[src/rtl/snn_spike_aer_enc_pkg.sv]
// -----------------------------------------------------------------------------
// snn_aer_pkg
// Shared types and constants for the spike-vector to AER encoder.
//   aer_state_t    : encoder state (IDLE waits for a vector, SCAN emits events)
//   AER_AW_DEFAULT : default neuron address width (96 neurons -> 7 bits)
// -----------------------------------------------------------------------------
package snn_aer_pkg;

    typedef enum logic {
        IDLE = 1'b0,
        SCAN = 1'b1
    } aer_state_t;

    localparam int AER_AW_DEFAULT = 7;

endpackage

[src/rtl/snn_prio_enc.sv]
// -----------------------------------------------------------------------------
// snn_prio_enc
// Combinational lowest-set-bit finder over an N-bit mask.
//   vec           in  N   mask to search
//   idx           out AW  index of the lowest set bit (0 when vec is zero)
//   any           out 1   at least one bit of vec is set
//   onehot_single out 1   exactly one bit of vec is set
// -----------------------------------------------------------------------------
module snn_prio_enc
    import snn_aer_pkg::*;
#(
    parameter int N  = 96,
    parameter int AW = AER_AW_DEFAULT
) (
    input  logic [N-1:0]  vec,
    output logic [AW-1:0] idx,
    output logic          any,
    output logic          onehot_single
);

    logic [N-1:0] w_vec_minus1;

    // Scan from the top down so the last hit written is the lowest index.
    always_comb begin
        idx = '0;
        for (int i = N - 1; i >= 0; i--) begin
            if (vec[i]) begin
                idx = AW'(i);
            end
        end
    end

    // v & (v-1) clears the lowest set bit; zero afterwards means a single bit.
    assign w_vec_minus1  = vec - {{(N-1){1'b0}}, 1'b1};
    assign any           = |vec;
    assign onehot_single = any && ((vec & w_vec_minus1) == '0);

endmodule

[src/rtl/snn_spike_aer_enc.sv]
// -----------------------------------------------------------------------------
// snn_spike_aer_enc
// Converts one spike vector per timestep from the neuron core into a stream of
// address events, lowest neuron index first, each stamped with its timestep.
//   clk, rstn       clock, asynchronous active-low reset
//   in_valid        in   core step strobe; a spike vector is present
//   in_spikes[N]    in   spikes_vec from the core, bit n = neuron n fired
//   in_ready        out  encoder is IDLE and will latch a vector
//   aer_valid       out  address event valid
//   aer_ready       in   downstream accepts the event
//   aer_addr[AW]    out  firing neuron index
//   aer_ts[TS_W]    out  timestep stamp of the source vector
//   aer_last        out  final event of its timestep
//   step_done       out  one-clock pulse: timestep fully emitted or empty
//   ovf             out  sticky: a vector arrived while busy and was dropped
//   drop_cnt[DC_W]  out  saturating count of dropped vectors
//   clr_ovf         in   synchronous clear of ovf and drop_cnt
// -----------------------------------------------------------------------------
module snn_spike_aer_enc
    import snn_aer_pkg::*;
#(
    parameter int N    = 96,
    parameter int TS_W = 16,
    parameter int AW   = $clog2(N),
    parameter int DC_W = 16
) (
    input  logic            clk,
    input  logic            rstn,
    input  logic            in_valid,
    input  logic [N-1:0]    in_spikes,
    output logic            in_ready,
    output logic            aer_valid,
    input  logic            aer_ready,
    output logic [AW-1:0]   aer_addr,
    output logic [TS_W-1:0] aer_ts,
    output logic            aer_last,
    output logic            step_done,
    output logic            ovf,
    output logic [DC_W-1:0] drop_cnt,
    input  logic            clr_ovf
);

    aer_state_t      r_state;
    logic [N-1:0]    r_pend;
    logic [TS_W-1:0] r_ts_cnt;
    logic [TS_W-1:0] r_ts_reg;
    logic            r_step_done;
    logic            r_ovf;
    logic [DC_W-1:0] r_drop_cnt;

    logic [AW-1:0]   w_idx;
    logic            w_any;
    logic            w_single;
    logic            w_scan;
    logic            w_drop;
    logic            w_fire;

    snn_prio_enc #(
        .N  (N),
        .AW (AW)
    ) u_prio (
        .vec           (r_pend),
        .idx           (w_idx),
        .any           (w_any),
        .onehot_single (w_single)
    );

    assign w_scan = (r_state == SCAN);
    assign w_drop = in_valid && w_scan;
    assign w_fire = w_scan && w_any && aer_ready;

    always_ff @(posedge clk or negedge rstn) begin
        if (!rstn) begin
            r_state     <= IDLE;
            r_pend      <= '0;
            r_ts_cnt    <= '0;
            r_ts_reg    <= '0;
            r_step_done <= 1'b0;
            r_ovf       <= 1'b0;
            r_drop_cnt  <= '0;
        end else begin
            r_step_done <= 1'b0;

            // Every step strobe advances time, accepted or dropped.
            if (in_valid) begin
                r_ts_cnt <= r_ts_cnt + TS_W'(1);
            end

            case (r_state)
                IDLE: begin
                    if (in_valid) begin
                        r_pend   <= in_spikes;
                        r_ts_reg <= r_ts_cnt;
                        if (|in_spikes) begin
                            r_state <= SCAN;
                        end else begin
                            r_step_done <= 1'b1;
                        end
                    end
                end
                SCAN: begin
                    if (w_fire) begin
                        // Clear the lowest set bit, i.e. the event just taken.
                        r_pend <= r_pend & (r_pend - {{(N-1){1'b0}}, 1'b1});
                        if (w_single) begin
                            r_state     <= IDLE;
                            r_step_done <= 1'b1;
                        end
                    end
                end
                default: r_state <= IDLE;
            endcase

            // A clear in the same clock as a drop keeps ovf low but still
            // counts that drop.
            if (clr_ovf) begin
                r_ovf      <= 1'b0;
                r_drop_cnt <= w_drop ? DC_W'(1) : '0;
            end else if (w_drop) begin
                r_ovf <= 1'b1;
                if (r_drop_cnt != {DC_W{1'b1}}) begin
                    r_drop_cnt <= r_drop_cnt + DC_W'(1);
                end
            end
        end
    end

    assign in_ready  = (r_state == IDLE);
    assign aer_valid = w_scan && w_any;
    assign aer_addr  = aer_valid ? w_idx    : '0;
    assign aer_ts    = aer_valid ? r_ts_reg : '0;
    assign aer_last  = aer_valid ? w_single : 1'b0;
    assign step_done = r_step_done;
    assign ovf       = r_ovf;
    assign drop_cnt  = r_drop_cnt;

endmodule

[config.mk]
export PLATFORM = asap7
export DESIGN_NAME = snn_spike_aer_enc
export DESIGN_NICKNAME = d
export VERILOG_FILES = /design/src/rtl/snn_spike_aer_enc_pkg.sv /design/src/rtl/snn_prio_enc.sv /design/src/rtl/snn_spike_aer_enc.sv
export SDC_FILE = /design/constraint.sdc
export NUM_CORES = 1
export LEC_CHECK = 0
export ABC_AREA = 1
export BUFFER_PORTS_ARGS = -buffer_cell BUFx2_ASAP7_75t_R
export CAP_MARGIN = 20
export CORE_UTILIZATION = 50
export CORNER = WC
export CTS_CLUSTER_SIZE = 10
export DETAILED_ROUTE_END_ITERATION = 16
export PLACE_DENSITY = 0.71
export SETUP_SLACK_MARGIN = 40.0
export SYNTH_ARGS = -nofsm -noshare
export SYNTH_HDL_FRONTEND = slang
export SYNTH_HIERARCHICAL = 1
export SYNTH_MINIMUM_KEEP_SIZE = 0
export SYNTH_SLANG_ARGS = --single-unit
[constraint.sdc]
# times in ps, capacitances in fF
create_clock -name clk -period 2140 [get_ports clk]
set_clock_uncertainty 5 [all_clocks]
set_input_delay 214 -clock clk [delete_from_list [all_inputs] [get_ports clk]]
set_output_delay 214 -clock clk [all_outputs]
set_load 2 [all_outputs]
# Word level (Yosys, flattened, before mapping)
# Cells that the tools add are included.
[word_totals]
register_bits = 147
input_bits = 101
output_inout_bits = 44
elab_cells = 145
[classes]
add_sub_neg = 3
n_eq_ne = 3
n_mux = 118
bitwise = 2
n_reduce_logical = 12
[op_table]
columns = ["operator", "count"]
rows = [
  ["$mux W7", 97],
  ["$mux W96", 2],
  ["$pmux W96 S2", 1],
  ["$reduce_or A96 Y1", 2],
  ["$and A96 B96 Y96", 1],
  ["$logic_not A96 Y1", 1],
  ["$sub A96 B1 Y96 const B", 1],
  ["$mux W16", 4],
  ["$add A16 B1 Y16 const B", 2],
  ["$ne A16 B16 Y1 const B", 1],
  ["$mux W1", 12],
  ["$reduce_and A2 Y1", 3],
  ["$logic_and A1 B1 Y1", 4],
  ["$pmux W1 S2", 2],
  ["$reduce_bool A2 Y1", 2],
  ["$ne A2 B1 Y1 const B", 1],
  ["$ne A2 B2 Y1 const B", 1],
  ["$not A1 Y1", 1],
]

# Depth between registers and ports, before layout
# Gate-level depths: netlist of the first run.
[depth]
depth_word = 97
ltp_mapped = 50
ltp_nobuf = 50

# Hierarchy
# Netlist of the first run, hierarchy kept.
[modules_own_cells]
columns = ["mod", "n_inst", "cells_each", "area_per_inst_um2"]
rows = [
  ["snn_spike_aer_enc", 1, 1272, 157.581],
  ["snn_prio_enc", 1, 437, 37.937],
]

# Least setup slack after synthesis of the first run
# No wires, ideal clock.
[synth_path]
kind = "register to output"
start = "reg r_pend[91]"
end = "out aer_addr[0]"
arrival_ps = 1103.9
required_ps = 1921.0
slack_ps = 817.1
path_stages_with_launch = 49
n_path_buf = 0
path_cell_list = "DFFASRHQNx1 > INVx1 > AOI21x1 > OAI21x1 > AOI21x1 > OAI21x1 > AOI21x1 > OAI21x1 > AOI21x1 > OAI21x1 > AOI21x1 > OAI21x1 > AOI21x1 > OAI21x1 > AOI21x1 > OAI21x1 > AOI21x1 > OAI21x1 > (+13 left out) > OAI21x1 > AOI21x1 > OAI21x1 > AOI21x1 > OAI21x1 > AOI21x1 > OAI21x1 > AOI21x1 > OAI21x1 > AOI21x1 > OAI21x1 > AOI21x1 > OAI21x1 > AOI21x1 > OAI21x1 > NAND2x1 > AOI21x1 > AND3x1"
[synth_via]
elab_chain_len = 93
word_cells_on_any_way = 95
cone_classes = "mux: 93; reduce/logical: 2"
[synth_rtl]
columns = ["element", "line", "rtl"]
rows = [
  ["start: declaration", "snn_spike_aer_enc.sv:44", "logic [N-1:0] r_pend;"],
  ["start signal: assignment", "snn_spike_aer_enc.sv:92", "r_pend <= in_spikes;"],
  ["start signal: assignment", "snn_spike_aer_enc.sv:104", "r_pend <= r_pend & (r_pend - {{(N-1){1'b0}}, 1'b1});"],
  ["$mux W7 (92 in series)", "snn_prio_enc.sv:27", "if (vec[i]) begin"],
  ["net w_idx[0]", "snn_spike_aer_enc.sv:51", "logic [AW-1:0] w_idx;"],
  ["$mux W7", "snn_spike_aer_enc.sv:130", "assign aer_addr = aer_valid ? w_idx : '0;"],
  ["end: declaration", "snn_spike_aer_enc.sv:34", "output logic [AW-1:0] aer_addr,"],
]
# The timed path passes the listed nets, and every way through them passes these cells.

# Worst setup path after layout of the first run
# Ends and elaborated chain as after synthesis.

==> metrics.txt, run 1 <==
internal power=0.1758 mW; outcome=completed; main combinational cell family by area after synthesis=simple AND/OR/NAND/NOR gates; Critical R2R Launch=r_pend[8]$_DFFE_PN0P_; Netlist cell types=40; Clock Sinks=147; First DRT Iteration DRCs=368; Antenna diodes=0; final wirelength=5300 um; setup violators final=0; register share of total power=30.8%; Hold Crit Start=r_ts_cnt[7]$_DFFE_PN0P_; unrepaired setup endpoints after global routing=false; Fin. Hold Viols=0; max reg flops=96; Hold Crit Class=reg -> reg; cell repeated most along the worst path=AOI21x1; Slowest-stage cell, CP=DFFASRHQNx1; Vias/cell=7.641; crit path kind=reg -> out; Net Sw Power=0.1577 mW; Leak Pwr=2108 nW; Worst Path Max Fanout=4; area share of and/or/nand/nor cells after synthesis=36.85%; # nets final=2072; most numerous cell in the Yosys netlist=INVx1; Req. time, crit path=1921 ps; clk slew on worst S/H paths=26 ps; CTS Buf Count=17; Clock power frac=18.9%; Filler Cells Inserted=2143; crit start category=flip-flop; Synth area leaders=DFFASRHQNx1 29%, NAND2x1 12%, NOR2x1 11%; sequential-to-total area share from yosys stat=28.50%; post-cts resize count=0; DP Wirelength=4291 um; Min Clock Period, post-route=1580 ps; Power, Total=0.3356 mW; post-synthesis compound-gate area fraction=24.31%; number of global-route vias before repair=14.34k; port bufs=144; post-synth top area share=28.50%; critical path endpoint category=output pin; Cell Area, Placed=213.1 um^2; Logic pwr share=50.3%; Yosys top cell by area=DFFASRHQNx1; WHS=82.64 ps; YS warnings=33; CTS root buf=BUFx4; Mean Syn Cell Area=0.1144 um^2; postcts setup bufs=0; Biggest register=r_pend; Starting Density=51.03%; synthesized cell area=195.5 um^2; max-slew violation count=0; drt pass-1 iters=4; setup_tns=0 ps; Core Footprint=383.2 um^2; critical path's largest stage delay=115 ps; Synth async-reset ratio=100.0%; flops & latches, synth=147; CTS tree=built; Skew-Pair Late Insertion Delay=141 ps; Max Cap Viol=0; die area=474.1 um^2; Residual DRC=0; sw frac=46.99%; DIE WIDTH=21.77 um; predominant post-synthesis flop cell=DFFASRHQNx1; f_max=632.8 MHz; hold buffer count at CTS=0; Rows=72; routed len/inst=2.491 um; relative max-transition margin=27.21%; adder-cell share of the synthesized area=0.1342%; gr ovfl total=0; largest net degree at the start of global routing=82; GRT Util Overall=13.43%; Post-Syn Instances=1709; synthesis-to-finish area growth=12.24%; Clock Path Buffers=2; power per standard cell area=1530 nW/um^2; Final ANT Viol Nets=0; H-tree depth reported by CTS=4; Via Count=16.26k; top cells by count, synth=280 x INVx1, 258 x NAND2x1, 240 x NOR2x1; Final Cycle Share=73.84%; gpl congestion=0.6495; Worst EP arrival=1361 ps; post-route cell area=219.4 um^2; io pins=145; xor/xnor share of the synthesized area=1.312%; first-pass GRT wire length=7879 um; share of layout cells above drive strength 1=16.83%; Worst Tran Pin Value=232.9 ps; worst vdd ir=0.6385 mV; Die H=21.77 um; critical path launch point=r_pend[91]$_DFFE_PN0P_
==> cell usage in the layout (no fill, tap or decap), types with 4 or more instances in the layout <==
| cell | synthesis | routed |
|---|---|---|
| AND2x2 | 62 | 62 |
| AND3x1 | 71 | 71 |
| AND4x1 | 27 | 27 |
| AND5x1 | 8 | 8 |
| AO21x1 | 84 | 84 |
| AO22x1 | 22 | 22 |
| AO32x1 | 19 | 19 |
| AOI21x1 | 103 | 103 |
| AOI22x1 | 4 | 4 |
| BUFx10 | 0 | 17 |
| BUFx2 | 46 | 150 |
| DFFASRHQNx1 | 147 | 147 |
| INVx1 | 280 | 279 |
| INVx2 | 9 | 7 |
| INVx3 | 1 | 4 |
| NAND2x1 | 258 | 258 |
| NAND2x2 | 5 | 5 |
| NAND3x1 | 21 | 21 |
| NOR2x1 | 240 | 240 |
| NOR3x1 | 17 | 17 |
| OA211x2 | 10 | 10 |
| OA21x2 | 28 | 28 |
| OAI21x1 | 141 | 141 |
| OR2x2 | 7 | 7 |
| OR3x1 | 29 | 29 |
| OR4x1 | 25 | 25 |
| TIEHIx1 | 1 | 147 |
| XOR2x2 | 14 | 14 |
==> path summary, 6_finish.rpt <==
path                            depth (start not counted)  slack [ps]                 endpoint
worst min register to register                          1          83  r_ts_cnt[7]$_DFFE_PN0P_
min in group asynchronous                               1          84   r_pend[74]$_DFFE_PN0P_
max in group asynchronous                               2        1856   r_pend[15]$_DFFE_PN0P_
worst max-delay path                                   49         560              aer_addr[0]
worst max register to register                         16         953   r_pend[94]$_DFFE_PN0P_
worst min-delay path                                    1          83  r_ts_cnt[7]$_DFFE_PN0P_
==> stage by stage <==
step                std cells  worst slack (ps)  utilization, %
detailed placement       2096             711.4           55.62
CTS                      2128             556.0           57.27
floorplan                1855             817.1               -
finish                   2128             559.8           57.27
global placement         2096             716.0           55.62
global route             2128             486.6           57.27
==> per-layer routing <==
layer | track usage [%] | wire length [um] | up-vias | share of wire, %
M5 | 3.594 | 160 | 0 | 3.0
M2 | 31.88 | 1971 | 8871 | 37
M3 | 26.28 | 2528 | 1281 | 48
M4 | 3.989 | 639 | 160 | 12
M7 | 0 | 0 | - | 0
M6 | 0 | 0 | 0 | 0
M1 | - | - | 5949 | -
==> power by group through the flow <==
stage / Sequential (mW) / Combinational, mW / Clock [mW]
6_report: 0.103 / 0.169 / 0.0635
5_1_grt: 0.105 / 0.176 / 0.0671
4_1_cts: 0.103 / 0.167 / 0.0643
3_5_place_dp: 0.104 / 0.167 / 0
3_3_place_gp: 0.104 / 0.165 / 0
2_1_floorplan: 0.100 / 0.142 / 0
==> cells by family (layout without fill, tap and decap cells) <==
kind of cell    after synthesis  count (layout)
compound gates              423             423
xor+xnor                     16              16
fa+ha+maj                     2               2
buf+inv                     347             476
flops                       147             147
other cells                   1             147
simple gates                773             773
==> area by class of cell <==
class                           count  area (um^2)  share of cell area (%)
Clock buffer                       19        3.747                   1.708
Timing Repair Buffer              154        11.43                   5.209
Inverter                          290        12.92                   5.887
Clock inverter                     13        2.581                   1.176
Multi-Input combinational cell   1214        122.4                   55.78
Sequential cell                   147        55.72                   25.39
Tie cell                          147        6.430                   2.930
Tap cell                          144        4.199                   1.913
==> worst max-delay path: cells and delay by family (launching register included) <==
family	cells	cell delay, ps
AO/OA/AOI/OAI	45	956
buffers and inverters	2	90
flip-flops	1	115
AND/OR/NAND/NOR	2	60
No activity file was read; power rests on OpenSTA's default activity.
==> run 2, diff against run 1 <==
clock period = 1470 ps   (was 2140 ps; I/O delays follow)
==> metrics.txt, run 2 (synthesized netlist as in run 1, its figures left out) <==
outcome=finished, violations left; failing checks=setup timing; gr ovfl total=0; final worst setup slack=-12.50 ps; most frequent cells in the layout=272 x INVx1, 258 x NAND2x1, 239 x NOR2x1, 153 x BUFx2; Antenna diodes=0; Hold Crit Class=in -> async; Core Footprint=383.2 um^2; CTS Buf Count=17; Req. time, crit path=1318 ps; Vias/cell=7.609; hold buffer count at CTS=0; crit path kind=reg -> out; WP buf/inv=3; Final ANT Viol Nets=0; unrepaired setup endpoints after global routing=true; wire length on M2=1986 um; Slowest-stage cell, CP=DFFASRHQNx1; f_max=674.5 MHz; CTS tree=built; io pins=145; critical path's largest stage delay=116 ps; WHS=27.56 ps; critical path endpoint category=output pin; Worst EP arrival=1331 ps; Worst path top cell family by delay=compound AO/OA/AOI/OAI gates; Worst Path Max Fanout=4; Final Cycle Share=100.9%; Crit path depth=49; final wirelength=5329 um; max-slew violation count=0; Leak Pwr=2109 nW; DP Wirelength=4286 um; port bufs=144; drt pass-1 iters=5; Residual DRC=0; Skew-Pair Late Insertion Delay=134 ps; Starting Density=51.03%; setup violators final=1; M3 WL=2538 um; Clock Sinks=147; H-tree depth reported by CTS=4; share of layout cells above drive strength 1=17.40%; Biggest register=r_pend; M4 wire len=656 um; power per standard cell area=2208 nW/um^2; die area=474.1 um^2; R2R depth=18; clk slew on worst S/H paths=29 ps; Rows=72; Min Clock Period, post-route=1483 ps; gpl congestion=0.6365; Die H=21.77 um; synthesis-to-finish area growth=12.69%; dpl ws=110.5 ps; GRT Util Overall=13.43%; First DRT Iteration DRCs=410; leading cell type in the layout, fill and taps excluded=INVx1; # nets final=2076; DIE WIDTH=21.77 um; largest net degree at the start of global routing=79; Clock Path Buffers=2; Worst Tran Pin Value=258.1 ps; max reg flops=96; first-pass GRT wire length=7920 um; crit start category=flip-flop; fin util=57.50%; Fin. Hold Viols=0; Max Cap Viol=0; CTS root buf=BUFx4; routed len/inst=2.500 um; relative max-transition margin=19.35%; Via Count=16.22k; number of global-route vias before repair=14.28k; Filler Cells Inserted=2186; worst vdd ir=0.8440 mV
==> run 2: cell types whose count changed in the layout (fill, tap and decap cells not counted), moves of 2 or more <==
cell          delta
INVx1            -7
INVx2            +7
INVx3            +2
INVx8            -3
BUFx2            +3
CKINVDCx6p67     +4
==> run 2: path summary, 6_finish.rpt <==
kind,from,to,slack (ps)
max,r_pend[89]$_DFFE_PN0P_,aer_addr[0],-13
min,rstn,r_pend[74]$_DFFE_PN0P_,28
max reg2reg,r_pend[8]$_DFFE_PN0P_,r_pend[93]$_DFFE_PN0P_,288
min reg2reg,r_ts_cnt[7]$_DFFE_PN0P_,r_ts_cnt[7]$_DFFE_PN0P_,82
max in group asynchronous,rstn,r_pend[19]$_DFFE_PN0P_,1237
min in group clk,in_spikes[54],r_pend[54]$_DFFE_PN0P_,36
==> run 2: power by group <==
part | internal (mW) | switching, mW
Combinational | 0.0920 | 0.154
Sequential | 0.118 | 0.0321
Clock | 0.0437 | 0.0452
==> run 2: repair_timing <==
| item | 4_1_cts | 5_1_grt |
|---|---|---|
| setup endpoints to repair | 1 | 2 |
| setup buffers | 4 | 0 |
| resized for setup | 5 | 5 |
==> run 2: routing by layer <==
layer,global-route usage (%),share of wire [%]
M5,3.181,2.8
M4,3.972,12
M6,0,0
M7,0,0
M3,26.35,48
M2,32.16,37
==> run 2: stage by stage <==
stage          cells  power (mW)  cell area (um^2)  TNS [ps]
6_report        2132      0.4864             220.3    -12.50
5_1_grt         2132      0.5027             220.3    -75.88
4_1_cts         2132      0.4834             220.2    -11.57
3_5_place_dp    2096      0.3931             213.1         0
3_3_place_gp    2096      0.3908             213.1         0
2_1_floorplan   1855      0.3527             201.9         0
==> run 2: cell type report <==
cell class / instances / area [um^2] / share of cell area, %
Clock buffer: 17 / 3.368 / 1.529
Clock inverter: 15 / 3.353 / 1.522
Inverter: 290 / 13.02 / 5.909
Multi-Input combinational cell: 1214 / 122.5 / 55.58
Sequential cell: 147 / 55.72 / 25.29
Tap cell: 144 / 4.199 / 1.906
Tie cell: 147 / 6.430 / 2.918
Timing Repair Buffer: 158 / 11.77 / 5.340
==> run 2: worst reg2reg max path: cells and delay by family (launching register included) <==
| family | cells | stage delay [ps] |
|---|---|---|
| buf+inv | 4 | 260 |
| compound gates | 3 | 136 |
| simple gates | 11 | 630 |
| flops | 1 | 116 |
==> run 3, diff against run 2 <==
PLACE_DENSITY = 0.81   (was 0.71)
==> metrics.txt, run 3 (synthesized netlist as in run 1, its figures left out) <==
Multi-input gate area=122.5 um^2; # placed instances=2096; sw frac=47.67%; Req. time, crit path=1318 ps; routed len/inst=2.430 um; Skew-Pair Late Insertion Delay=138 ps; Rows=72; fin util=57.64%; number of global-route vias before repair=14.75k; Slowest-stage cell, CP=DFFASRHQNx1; leading cell type in the layout, fill and taps excluded=INVx1; power per standard cell area=2227 nW/um^2; die area=474.1 um^2; Leak Pwr=2120 nW; Worst Path Max Fanout=3; Fin. Hold Viols=0; FF/Latch Area=55.72 um^2; crit start category=flip-flop; Biggest register=r_pend; Hold Crit Class=in -> async; final worst setup slack=-30.19 ps; WHS=13.18 ps; Die H=21.77 um; Worst Tran Pin Value=242.1 ps; failing checks=setup timing; Vias/cell=7.596; internal power=0.2553 mW; max reg flops=96; Core Footprint=383.2 um^2; hold buffer count at CTS=0; Clock power frac=19.2%; register share of total power=30.5%; Logic pwr share=50.3%; DIE WIDTH=21.77 um; Filler Cells Inserted=2030; critical path endpoint category=output pin; f_max=666.6 MHz; worst vdd ir=0.9722 mV; largest net degree at the start of global routing=77; unrepaired setup endpoints after global routing=true; Max Cap Viol=0; DP Wirelength=4189 um; Antenna diodes=0; Layout Cells excl Fill=2133; drt pass-1 iters=4; # nets final=2077; Final ANT Viol Nets=0; setup_tns=-30.19 ps; GRT Util Overall=13.23%; final wirelength=5183 um; wire length on M2=1725 um; M4 wire len=753 um; synthesis-to-finish area growth=12.97%; M3 WL=2485 um; gr ovfl total=0; H-tree depth reported by CTS=4; CTS root buf=BUFx4; CTS tree=built; setup violators final=1; gpl congestion=0.6870; Min Clock Period, post-route=1500 ps; share of layout cells above drive strength 1=17.40%; io pins=145; relative max-transition margin=24.35%; Final Cycle Share=102.1%; Via Count=16.20k; Net Sw Power=0.2345 mW; Top Metal Used=M6; port bufs=144; first-pass GRT wire length=7902 um; outcome=finished, violations left; CTS Buf Count=17; crit path kind=reg -> out; most frequent cells in the layout=273 x INVx1, 258 x NAND2x1, 239 x NOR2x1, 154 x BUFx2; Residual DRC=0; max-slew violation count=0; critical path's largest stage delay=95 ps; Worst EP arrival=1348 ps; clk slew on worst S/H paths=29 ps; Clock Sinks=147; First DRT Iteration DRCs=339; Clock Path Buffers=2; Starting Density=51.03%
[run 3: power groups by stage]
stage,Clock [mW],Combinational (mW),Sequential [mW]
2_1_floorplan,0,0.207,0.146
3_3_place_gp,0,0.238,0.151
3_5_place_dp,0,0.241,0.151
4_1_cts,0.0956,0.244,0.149
5_1_grt,0.0991,0.258,0.152
6_report,0.0946,0.247,0.150
[run 3: routing by layer]
layer / GRT usage, % / vias to the layer above
M7: 0 / -
M6: 0 / 0
M5: 3.839 / 6
M4: 4.882 / 185
M3: 26.21 / 1378
M2: 29.86 / 8674
M1: - / 5959
[run 3: cell type report]
cell class	instances	share of cell area, %
inverter	290	5.888
clock inverter	15	1.736
tie	147	2.911
multi-input combinational	1214	55.45
tap	144	1.901
clock buffer	17	1.525
timing repair buffer	159	5.360
sequential	147	25.23
[run 3: final timing paths]
path | from | to | slack (ps) | cells past startpoint
min reg2reg | r_ts_reg[1]$_DFFE_PN0P_ | r_ts_reg[1]$_DFFE_PN0P_ | 82 | 1
min | rstn | drop_cnt[5]$_DFFE_PN0P_ | 13 | 1
max | r_pend[95]$_DFFE_PN0P_ | aer_addr[0] | -30 | 51
max in group asynchronous | rstn | r_pend[44]$_DFFE_PN0P_ | 1233 | 2
min in group clk | in_spikes[61] | r_pend[61]$_DFFE_PN0P_ | 30 | 3
max reg2reg | r_pend[8]$_DFFE_PN0P_ | r_pend[77]$_DFFE_PN0P_ | 304 | 18
[run 3: worst max-delay path, delay by kind of cell, from the launching register on]
family,cells,cell delay [ps]
flops,1,95
compound gates,46,975
buf+inv,3,71
simple gates,2,64
[run 3: repair_timing]
action / in CTS / in global routing
setup endpoints to repair: 1 / 2
setup buffers: 5 / 0
gates resized for setup: 5 / 5
[run 3: per-stage QoR]
step	power [mW]	instance area [um^2]	setup WS (ps)
3_3_place_gp	0.3891	213.1	112.2
6_report	0.4919	220.9	-30.19
4_1_cts	0.4889	220.7	-23.55
3_5_place_dp	0.3925	213.1	97.88
2_1_floorplan	0.3527	201.9	214.1
5_1_grt	0.5088	220.9	-98.69
